**config.mk**
```make
export PLATFORM = ihp-sg13g2
export DESIGN_NAME = rat_int_ctrl
export DESIGN_NICKNAME = d
export VERILOG_FILES = /design/src/rtl/rat_int_ctrl.sv
export SDC_FILE = /design/constraint.sdc
export NUM_CORES = 1
export LEC_CHECK = 0
export BUFFER_PORTS_ARGS = -buffer_cell sg13g2_buf_2
export CORE_ASPECT_RATIO = 0.9
export CORE_MARGIN = 22
export CORE_UTILIZATION = 50
export CTS_BUF_LIST = sg13g2_buf_2
export CTS_CLUSTER_SIZE = 8
export DETAILED_ROUTE_END_ITERATION = 8
export GPL_TIMING_DRIVEN = 0
export PLACE_DENSITY = 0.78
export SETUP_SLACK_MARGIN = 0.4
export SLEW_MARGIN = 20
export SYNTH_ARGS = -nofsm -noshare
export SYNTH_HDL_FRONTEND = slang
export SYNTH_SLANG_ARGS = --single-unit
export TNS_END_PERCENT = 5
```
**constraint.sdc**
```tcl
create_clock -name CLK -period 1.3 [get_ports CLK]
set_input_delay 0.26 -clock CLK [delete_from_list [all_inputs] [get_ports CLK]]
set_output_delay 0.26 -clock CLK [all_outputs]
set_load 0.02 [all_outputs]
```
**src/rtl/rat_int_ctrl.sv**
```systemverilog
// rat_int_ctrl: multi-channel interrupt controller for the RAT MCU.
// Synchronises raw IRQ lines, latches edge/level pending bits, applies a
// per-channel mask and presents one lowest-index-first request plus vector
// to the ControlUnit, gated by the global interrupt-enable (I) flag.
module rat_int_ctrl #(
  parameter int         N_CH         = 8,
  parameter int         SYNC_STAGES  = 2,
  parameter logic [7:0] MASK_PORT_ID = 8'h40,
  parameter logic [7:0] MODE_PORT_ID = 8'h41,
  parameter logic [7:0] CLR_PORT_ID  = 8'h42,
  localparam int        VEC_W        = (N_CH > 1) ? $clog2(N_CH) : 1
) (
  input  logic              CLK,
  input  logic              RST,
  input  logic [N_CH-1:0]   IRQ,
  input  logic              I_SET,
  input  logic              I_CLR,
  input  logic              IO_STRB,
  input  logic [7:0]        PORT_ID,
  input  logic [7:0]        OUT_PORT,
  input  logic              INT_ACK,
  output logic              INT,
  output logic [VEC_W-1:0]  INT_VEC,
  output logic              I_FLAG,
  output logic [N_CH-1:0]   PEND
);

  typedef enum logic [1:0] {
    ST_IDLE    = 2'd0,
    ST_ASSERT  = 2'd1,
    ST_SERVICE = 2'd2
  } state_t;

  // Lowest set index wins arbitration.
  function automatic logic [VEC_W-1:0] lowest_idx(input logic [N_CH-1:0] r);
    logic [VEC_W-1:0] idx;
    idx = '0;
    for (int i = N_CH - 1; i >= 0; i--) begin
      if (r[i]) idx = VEC_W'(i);
    end
    return idx;
  endfunction

  logic [N_CH-1:0]  sync_q [SYNC_STAGES];
  logic [N_CH-1:0]  sync_d [SYNC_STAGES];
  logic [N_CH-1:0]  edge_q, edge_d;
  logic [N_CH-1:0]  pend_q, pend_d;
  logic [N_CH-1:0]  mask_q, mask_d;
  logic [N_CH-1:0]  mode_q, mode_d;
  logic             i_flag_q, i_flag_d;
  state_t           state_q, state_d;
  logic [VEC_W-1:0] vec_q, vec_d;
  logic             int_q, int_d;

  logic [N_CH-1:0]  sync_last;
  logic [N_CH-1:0]  wdata;
  logic             wr_mask, wr_mode, wr_clr;
  logic             ack_take;
  logic [N_CH-1:0]  set_bits;
  logic [N_CH-1:0]  clr_bits;
  logic [N_CH-1:0]  vec_onehot;
  logic [N_CH-1:0]  req;

  // Synchroniser chain shifting raw IRQ toward the edge detector.
  always_comb begin
    sync_d[0] = IRQ;
    for (int s = 1; s < SYNC_STAGES; s++) begin
      sync_d[s] = sync_q[s-1];
    end
  end

  assign sync_last = sync_q[SYNC_STAGES-1];
  assign edge_d    = sync_last;

  // IO port decode and pending-bit set/clear; a simultaneous set beats a clear.
  always_comb begin
    wdata      = OUT_PORT[N_CH-1:0];
    wr_mask    = IO_STRB && (PORT_ID == MASK_PORT_ID);
    wr_mode    = IO_STRB && (PORT_ID == MODE_PORT_ID);
    wr_clr     = IO_STRB && (PORT_ID == CLR_PORT_ID);
    ack_take   = INT_ACK && (state_q == ST_ASSERT);
    vec_onehot = N_CH'(1) << vec_q;

    // Level channels follow the synced line; edge channels catch 0->1 only.
    set_bits   = (mode_q & sync_last) | (~mode_q & sync_last & ~edge_q);

    clr_bits   = '0;
    if (wr_clr)   clr_bits = clr_bits | wdata;
    // Level channels are not auto-cleared on ack; their source owns the bit.
    if (ack_take) clr_bits = clr_bits | (vec_onehot & ~mode_q);

    pend_d     = (pend_q & ~clr_bits) | set_bits;
    mask_d     = wr_mask ? wdata : mask_q;
    mode_d     = wr_mode ? wdata : mode_q;
  end

  // Global enable: I_CLR dominates I_SET, and taking an interrupt disables.
  always_comb begin
    i_flag_d = i_flag_q;
    if (I_SET)    i_flag_d = 1'b1;
    if (I_CLR)    i_flag_d = 1'b0;
    if (ack_take) i_flag_d = 1'b0;
  end

  assign req = pend_q & mask_q;

  // Request FSM: arbitrate in IDLE, hold the vector in ASSERT, wait for RETIE.
  always_comb begin
    state_d = state_q;
    vec_d   = vec_q;
    int_d   = 1'b0;
    case (state_q)
      ST_IDLE: begin
        if (i_flag_q && (|req)) begin
          vec_d   = lowest_idx(req);
          state_d = ST_ASSERT;
        end
      end
      ST_ASSERT: begin
        if (INT_ACK) begin
          state_d = ST_SERVICE;
        end else if (I_CLR || !i_flag_q) begin
          state_d = ST_IDLE;
        end else if (!req[vec_q]) begin
          state_d = ST_IDLE;
        end
      end
      ST_SERVICE: begin
        if (i_flag_q) state_d = ST_IDLE;
      end
      default: begin
        state_d = ST_IDLE;
      end
    endcase
    // INT is registered: it rises one cycle after entering ASSERT and drops
    // on the same edge that leaves ASSERT.
    int_d = (state_q == ST_ASSERT) && (state_d == ST_ASSERT);
  end

  // Synchroniser and edge-detect registers.
  always_ff @(posedge CLK or posedge RST) begin
    if (RST) begin
      for (int s = 0; s < SYNC_STAGES; s++) begin
        sync_q[s] <= '0;
      end
      edge_q <= '0;
    end else begin
      for (int s = 0; s < SYNC_STAGES; s++) begin
        sync_q[s] <= sync_d[s];
      end
      edge_q <= edge_d;
    end
  end

  // Pending, mask, mode and I-flag registers.
  always_ff @(posedge CLK or posedge RST) begin
    if (RST) begin
      pend_q   <= '0;
      mask_q   <= '0;
      mode_q   <= '0;
      i_flag_q <= 1'b0;
    end else begin
      pend_q   <= pend_d;
      mask_q   <= mask_d;
      mode_q   <= mode_d;
      i_flag_q <= i_flag_d;
    end
  end

  // FSM state, latched vector and registered INT.
  always_ff @(posedge CLK or posedge RST) begin
    if (RST) begin
      state_q <= ST_IDLE;
      vec_q   <= '0;
      int_q   <= 1'b0;
    end else begin
      state_q <= state_d;
      vec_q   <= vec_d;
      int_q   <= int_d;
    end
  end

  assign INT     = int_q;
  assign INT_VEC = vec_q;
  assign I_FLAG  = i_flag_q;
  assign PEND    = pend_q;

endmodule

```
==> impl_metrics.json, run 1 <==
{
  "grt_pass1_wl_um": 10400,
  "final.min_clock_period_ns": 0.975,
  "p_per_area_nw_per_um2": 724,
  "antenna_found_initial": 0,
  "nWellTaps": 0,
  "synthToLayoutAreaGrowth_pct": 19.2,
  "timing.setup.tns_ns": 0,
  "grt_busiest_layer": "Metal2",
  "ys_types": 20,
  "grt_overflow": 0,
  "dieArea_um2": 17800,
  "yosysMostFrequentCell": "dfrbpq_1",
  "tightest_slew_ns": 0.238,
  "grt_use_metal3_pct": 8.13,
  "synth_area_leaders": "dfrbpq_1 68%, mux2_1 7.7%, a221oi_1 3.3%",
  "cts_root_buffer": "buf_2",
  "cts_max_path_buffers": 2,
  "grtUsagemetal4_pct": 0,
  "place.gp.congestion": 0.508,
  "end_kind": "flop",
  "leakage_nw": 219,
  "p_total_w": 0.00344,
  "synth_top_area_share_pct": 67.6,
  "nets": 281,
  "fp.dieH_um": 129,
  "htreeDepth": 3,
  "reg2reg_slack_ns": 0.34,
  "vdd_drop_max_mv": 4.71,
  "clk_latency_ns": 0.27,
  "grt_use_total_pct": 5.56,
  "ys.flop_type": "dfrbpq_1",
  "die_w_um": 138,
  "boundaryPins": 43,
  "core_area_um2": 7780,
  "status": "complete, no violations",
  "syn_inst": 175,
  "fin_hold_ws_ns": 0.0645,
  "grt_max_degree": 9,
  "n_antenna_cell": 0,
  "cts_hold_buf": 0,
  "finalHoldViolations": 0,
  "syn-mean-instance-area_um2": 22.8,
  "synth_common_cells": "55 x dfrbpq_1, 17 x mux2_1, 13 x inv_1, 12 x nand2_1, 11 x nor2_1",
  "yosysSeqAreaShare_pct": 67.6,
  "wl_um": 6900,
  "fanout_violations": 0,
  "numCtsBuffers": 9,
  "detailed_place_hpwl_um": 5120,
  "slew_viol_final": 0,
  "yosysTopAreaCell": "dfrbpq_1",
  "rsz0062_at_grt": "yes",
  "required_ns": 1.47,
  "num_rows": 22,
  "grt_pass1_vias": 1579,
  "drt_iter0_drc": 72,
  "detail-route-antenna-nets": 0,
  "dr.pass1.iters": 4,
  "cts_tree": "built",
  "max_slew_margin_pct": 90.5,
  "drc": 0,
  "clk_pin_slew_ns": 0.08,
  "portBuffers": 42,
  "startpoint_type": "input pin",
  "synthesis.nets": 205,
  "arrival_ns": 1.14,
  "syn_area_um2": 3980,
  "wl_per_cell_um": 27.6,
  "drive_above_1_share_pct": 31.6,
  "via_per_inst": 6.02,
  "fmax_ghz": 1.03,
  "drv_cap": 0,
  "fin_skew_ns": 0.00860,
  "grt_use_metal2_pct": 15.2,
  "hp-class": "input pin to flop",
  "start_util_pct": 51.2,
  "timing.final.crit_share_pct": 75.0,
  "critPathMaxFanout": 8,
  "vias": 1506,
  "synth.ff_latch_count": 55,
  "cts_sinks": 55,
  "criticalPathCategory": "input pin to flop",
  "yosys_warnings": 1,
  "setup_viol": 0
}
worst max-delay path, stage by stage:
cell and delay (ns):
buf_2 0.06, nor3_2 0.10, nand4_1 0.19, buf_1 0.12
nor3_2 0.12, buf_8 0.12, mux2_1 0.16
kinds of logic after synthesis:
logic type,Yosys count,share of synthesized area [%]
flip-flops,55,67.6
AO/OA/AOI/OAI,31,9.15
multiplexers,18,8.70
AND/OR/NAND/NOR,56,12.4
buffers and inverters,15,2.14
layout make-up:
class                   instances  area (um2)
fillers                       386        3040
flip-flops and latches         55        2700
plain buffers                   2        16.3
multi-input cells             105        1250
clock inverters                 1        5.44
clock buffers                   9        81.6
repair buffers                 65         619
inverters                      13        76.2
layer usage:
layer,wire (um),part of all wire (%),vias to the layer above
Metal1,-,-,814
Metal4,172,2.5,0
Metal5,0,0,-
Metal3,2870,42,29
Metal2,3860,56,663
placed cells by master (no fill, tap or decap), drive strengths merged:
cell type  Yosys  routed
a221oi         9       9
dfrbpq        55      55
nand2         13      13
mux4           1       1
o21ai          7       7
nand4          2       2
a21o           8       8
a21oi          4       4
mux2          17      17
inv           13      14
buf            2      76
a22oi          3       3
nor2          11      11
and2           4       4
nand3          4       4
nor2b          3       3
nor3           9       9
nand2b        10      10
path summary, 6_finish.rpt:
path | cells past startpoint | end | startpoint
setup / recovery | 7 | mask_q[6] | PORT_ID[7]
hold / removal | 1 | sync_d[2] | IRQ[2]
setup reg to reg | 6 | state_q[0] | INT_VEC[1]
hold reg to reg | 0 | edge_d[6] | sync_d[6]
max in group asynchronous | 5 | PEND[5] | RST
min in group asynchronous | 3 | mode_q[5] | RST
through the flow:
step	utilization, %	area (um2)	std cells	setup slack (ns)
3_3_place_gp	56.2	4370	217	-0.0791
2_1_floorplan	-	3990	175	0.144
4_1_cts	60.0	4670	248	0.337
3_5_place_dp	57.2	4450	228	-0.109
6_report	61.0	4750	250	0.325
5_1_grt	61.0	4750	250	0.304
flip-flops by register name, indices dropped and copies added, names as in the netlist:
signal / count
PEND: 8
edge_d: 8
edge_q: 8
mask_q: 8
mode_q: 8
sync_d: 8
INT_VEC: 3
state_q: 2
INT: 1
I_FLAG: 1
where the power goes:
group | internal [W] | switching (W)
clock | 0.000140 | 0.000323
sequential | 0.00237 | 0.0000561
combinational | 0.000289 | 0.000260
total | 0.00280 | 0.000638
what timing repair did:
action,CTS,global route
endpoints found under the setup margin,31,40
resized for setup,8,14
pin swaps,6,8
setup buffers,10,2
Power figures use the tool's default switching activity.
==> inputs of run 2 (changes only) <==
--- a/config.mk
+++ b/config.mk
@@ -13,7 +13,7 @@
 export CTS_CLUSTER_SIZE = 8
 export DETAILED_ROUTE_END_ITERATION = 8
 export GPL_TIMING_DRIVEN = 0
-export PLACE_DENSITY = 0.78
+export PLACE_DENSITY = 0.75
 export SETUP_SLACK_MARGIN = 0.4
 export SLEW_MARGIN = 20
 export SYNTH_ARGS = -nofsm -noshare
==> constraint.sdc (replaced) <==
create_clock -name CLK -period 1 [get_ports CLK]
set_input_delay 0.2 -clock CLK [delete_from_list [all_inputs] [get_ports CLK]]
set_output_delay 0.2 -clock CLK [all_outputs]
set_load 0.02 [all_outputs]
==> impl_metrics.json, run 2 (synthesis gave the netlist of run 1 again) <==
{
  "path_cells": "nand2_1 > and2_1 > nand3_1 > o21ai_1 > mux2_1",
  "fin_hold_ws_ns": 0.0522,
  "path_depth": 5,
  "required_ns": 1.16,
  "slowest_delay_ns": 0.20,
  "final_common_cell": "buf_2",
  "critPathBufInv": 0,
  "finalNonFillerCells": 266,
  "cts_tree": "built",
  "wl_per_cell_um": 27.9,
  "num_rows": 22,
  "reg2reg_depth": 5,
  "final_area_um2": 5210,
  "drt_iter0_drc": 71,
  "seqPwrFrac_pct": 68.9,
  "crit_path_top_delay_cell": "dfrbpq_1",
  "crit_start": "mask_q[5]",
  "fin_skew_ns": 0.00698,
  "fp.dieH_um": 129,
  "start_util_pct": 51.2,
  "clk_pin_slew_ns": 0.08,
  "swShare_pct": 19.0,
  "reg2reg_slack_ns": 0.02,
  "cts_max_path_buffers": 2,
  "antenna_found_initial": 0,
  "portBuffers": 42,
  "setup_viol": 0,
  "leakage_nw": 207,
  "slew_viol_final": 0,
  "grt_overflow": 0,
  "drive_above_1_share_pct": 36.8,
  "worstSetupEndpoint": "INT_VEC[0]",
  "die_w_um": 138,
  "grt_max_degree": 9,
  "p_per_area_nw_per_um2": 882,
  "via_per_inst": 6.04,
  "numPlacedInstances": 228,
  "fanout_violations": 0,
  "clk_latency_ns": 0.26,
  "r2r_end": "INT_VEC[0]",
  "wl_um": 7430,
  "htreeDepth": 3,
  "criticalPathCategory": "flop to flop",
  "cts_sinks": 55,
  "nWellTaps": 0,
  "n_antenna_cell": 0,
  "finalHoldViolations": 0,
  "clock_power_share_pct": 13.2,
  "p_total_w": 0.00460,
  "hp-class": "input pin to flop",
  "switchingPower_w": 0.000872,
  "grt_pass1_wl_um": 11000,
  "status": "complete, no violations",
  "numCtsBuffers": 9,
  "synthToLayoutAreaGrowth_pct": 30.8,
  "vdd_drop_max_mv": 12.2,
  "crit_family": "simple AND/OR/NAND/NOR gates",
  "tightest_slew_ns": 0.232,
  "p_comb_share_pct": 17.9,
  "drv_cap": 0,
  "reg2reg_from": "mask_q[5]",
  "drc": 0,
  "grt_pass1_vias": 1642,
  "place.gp.congestion": 0.514,
  "final_cell_mix": "48 x buf_2, 45 x dfrbpq_1, 17 x mux2_1, 17 x buf_1, 16 x buf_8",
  "arrival_ns": 1.13,
  "cts_root_buffer": "buf_2",
  "final.min_clock_period_ns": 0.978,
  "detailed_place_hpwl_um": 5210,
  "nets": 297,
  "internal_power_w": 0.00372,
  "end_kind": "flop",
  "boundaryPins": 43,
  "startpoint_type": "flop",
  "dieArea_um2": 17800,
  "core_area_um2": 7780,
  "grt_use_total_pct": 5.80,
  "vias": 1607,
  "timing.final.crit_share_pct": 97.8,
  "max_slew_margin_pct": 90.7,
  "detail-route-antenna-nets": 0,
  "dr.pass1.iters": 4,
  "fmax_ghz": 1.02,
  "postPlaceCellArea_um2": 4460,
  "rsz0062_at_grt": "yes",
  "critPathMaxFanout": 3
}
==> run 2: cell types whose count changed in the layout (fill, tap and decap cells not counted), sizes merged <==
cell,delta
dlygate4sd3,+8
buf,+8
==> run 2: metal layers <==
metal,global-route usage (%),vias to the layer above,routed length (um)
Metal3,7.76,55,2910
Metal1,-,842,-
Metal4,0,0,339
Metal2,16.9,710,4180
Metal5,0,-,0
==> run 2: stage by stage <==
step	setup WS, ns	TNS (ns)	util (%)
detailed placement	-0.413	-10.38	57.3
finish	0.0223	0	66.9
floorplan	-0.0962	-1.14	-
global route	-0.0248	-0.0438	66.9
CTS	0.0408	0	61.5
global placement	-0.331	-6.77	56.2
==> run 2: layout make-up <==
type,count,area [um2]
clock inverter,1,5.44
multi-input combinational,105,1270
buffer,2,18.1
inverter,13,83.5
timing repair buffer,81,1040
fill,331,2570
clock buffer,9,81.6
sequential,55,2710
==> run 2: how the worst min path moves through the flow <==
stage	startpoint	endpoint	slack, ns	cells past startpoint
3_3_place_gp	sync_d[2]	edge_d[2]	0.18	0
6_report	I_CLR	I_FLAG	0.05	2
2_1_floorplan	sync_d[0]	edge_d[0]	0.18	0
5_1_grt	I_CLR	I_FLAG	0.01	2
3_5_place_dp	sync_d[3]	edge_d[3]	0.18	0
4_1_cts	IRQ[2]	sync_d[2]	0.002	1
==> run 2: what timing repair did <==
item,in CTS,in global routing
setup buffers,16,4
setup endpoints to repair,75,75
hold endpoints to repair,1,7
gates resized for setup,16,41
pin swaps,10,21
hold buffers,1,7
==> run 2: worst reg2reg max path, stage by stage (launching register included) <==
cell and delay (ns):
dfrbpq_1 0.20, nand2_1 0.07, and2_1 0.12, nand3_1 0.12
o21ai_1 0.17, mux2_1 0.19
==> run 2: power by group through the flow <==
stage          Clock, W  Combinational, W  Sequential (W)
2_1_floorplan         0          0.000312         0.00323
3_3_place_gp          0          0.000526         0.00320
3_5_place_dp          0          0.000564         0.00320
4_1_cts        0.000625          0.000697         0.00315
5_1_grt        0.000692          0.000892         0.00317
6_report       0.000607          0.000822         0.00317
==> inputs of run 3 (changes only) <==
--- a/config.mk
+++ b/config.mk
@@ -14,6 +14,7 @@
 export DETAILED_ROUTE_END_ITERATION = 8
 export GPL_TIMING_DRIVEN = 0
 export PLACE_DENSITY = 0.75
+export RECOVER_POWER = 100
 export SETUP_SLACK_MARGIN = 0.4
 export SLEW_MARGIN = 20
 export SYNTH_ARGS = -nofsm -noshare
==> impl_metrics.json, run 3 (synthesis gave the netlist of run 1 again) <==
{
  "crit_start": "mask_q[5]",
  "dieArea_um2": 17800,
  "fp.dieH_um": 129,
  "grt_pass1_wl_um": 11000,
  "wl_metal4_um": 283,
  "cts_sinks": 55,
  "grt_use_total_pct": 5.80,
  "nWellTaps": 0,
  "p_per_area_nw_per_um2": 903,
  "clk_pin_slew_ns": 0.08,
  "cts_max_path_buffers": 2,
  "grt_use_metal3_pct": 7.76,
  "reg2reg_from": "mask_q[5]",
  "detailed_place_hpwl_um": 5210,
  "required_ns": 1.16,
  "final_cell_mix": "47 x dfrbpq_1, 45 x buf_2, 27 x buf_1",
  "portBuffers": 42,
  "final_common_cell": "dfrbpq_1",
  "r2r_end": "INT_VEC[0]",
  "finalHoldViolations": 0,
  "arrival_ns": 1.14,
  "p_total_w": 0.00457,
  "status": "complete, no violations",
  "leakage_nw": 209,
  "nets": 297,
  "die_w_um": 138,
  "wl_per_cell_um": 27.9,
  "wl_um": 7430,
  "fmax_ghz": 1.02,
  "dr.pass1.iters": 4,
  "metal3_wirelength_um": 2910,
  "wl_metal2_um": 4230,
  "postPlaceCellArea_um2": 4460,
  "grt_use_metal2_pct": 16.9,
  "num_rows": 22,
  "clk_latency_ns": 0.27,
  "setup_viol": 0,
  "slew_viol_final": 0,
  "critPathMaxFanout": 3,
  "via_per_inst": 5.98,
  "htreeDepth": 3,
  "timing.final.crit_share_pct": 98.3,
  "vias": 1590,
  "drt_iter0_drc": 73,
  "start_util_pct": 51.2,
  "grt_pass1_vias": 1642,
  "max_slew_margin_pct": 90.8,
  "drv_cap": 0,
  "final_area_um2": 5070,
  "hp-class": "input pin to flop",
  "drive_above_1_share_pct": 30.8,
  "grt_overflow": 0,
  "reg2reg_depth": 5,
  "antenna_found_initial": 0,
  "boundaryPins": 43,
  "fin_hold_ws_ns": 0.0498,
  "grt_busiest_layer": "Metal2",
  "fanout_violations": 0,
  "detail-route-antenna-nets": 0,
  "cts_root_buffer": "buf_2",
  "startpoint_type": "flop",
  "rsz0062_at_grt": "yes",
  "end_kind": "flop",
  "fin_skew_ns": 0.00766,
  "criticalPathCategory": "flop to flop",
  "vdd_drop_max_mv": 12.7,
  "fin_util_pct": 65.1,
  "numCtsBuffers": 9,
  "n_antenna_cell": 0,
  "cts_tree": "built",
  "reg2reg_slack_ns": 0.02,
  "grtUsagemetal4_pct": 0,
  "synthToLayoutAreaGrowth_pct": 27.1,
  "tightest_slew_ns": 0.231,
  "place.gp.congestion": 0.514,
  "final.min_clock_period_ns": 0.983,
  "core_area_um2": 7780,
  "drc": 0,
  "grt_max_degree": 9,
  "worstSetupEndpoint": "INT_VEC[0]"
}
[run 3: cell types whose count changed in the layout (fill, tap and decap cells not counted)]
cell      delta
nor2_2       -1
nor2_1       +1
buf_16       -1
dfrbpq_2     -2
nor3_2       -1
buf_1       +10
nand2_1      +2
buf_8        -4
buf_2        -3
buf_4        -2
nor3_1       +1
dfrbpq_1     +2
nand2_2      -2
[run 3: final cells by class]
| cell class | count | area [um2] |
|---|---|---|
| multi-input cells | 105 | 1250 |
| clock buffers | 9 | 81.6 |
| plain buffers | 2 | 18.1 |
| flip-flops and latches | 55 | 2710 |
| clock inverters | 1 | 5.44 |
| repair buffers | 81 | 918 |
| fillers | 352 | 2720 |
| inverters | 13 | 83.5 |
[run 3: metal layers]
layer	vias to the layer above	part of all wire, %
Metal5	-	0
Metal2	702	57
Metal4	0	3.8
Metal3	49	39
Metal1	839	-
[run 3: how the worst min path moves through the flow]
stage,slack [ns],end,from,cells past startpoint
3_3_place_gp,0.18,edge_d[2],sync_d[2],0
2_1_floorplan,0.18,edge_d[0],sync_d[0],0
5_1_grt,0.01,I_FLAG,I_CLR,2
4_1_cts,0.002,sync_d[2],IRQ[2],1
3_5_place_dp,0.18,edge_d[3],sync_d[3],0
6_report,0.05,I_FLAG,I_CLR,2
[run 3: power breakdown]
part	internal [W]	total (W)	switching, W
combinational	0.000435	0.000802	0.000367
sequential	0.00309	0.00316	0.0000764
clock	0.000182	0.000611	0.000429
[run 3: what timing repair did]
item / 4_1_cts / 5_1_grt
endpoints found under the hold margin: 1 / 7
setup endpoints to repair: 75 / 75
resized for setup: 16 / 41
pin swaps: 10 / 21
hold buffers: 1 / 7
setup buffers: 16 / 4
cloned: 0 / 0
[run 3: critical path: stages (launching register included)]
cell and delay, ns:
dfrbpq_1 0.20, nand2_1 0.07, and2_1 0.12, nand3_1 0.12, o21ai_1 0.17, mux2_1 0.19
[run 3: per-stage QoR]
stage               instances  TNS (ns)  setup WS (ns)
global placement          217     -6.77         -0.331
finish                    266         0         0.0167
CTS                       255         0         0.0408
floorplan                 175     -1.14        -0.0962
global route              266   -0.0440        -0.0250
detailed placement        228    -10.38         -0.413
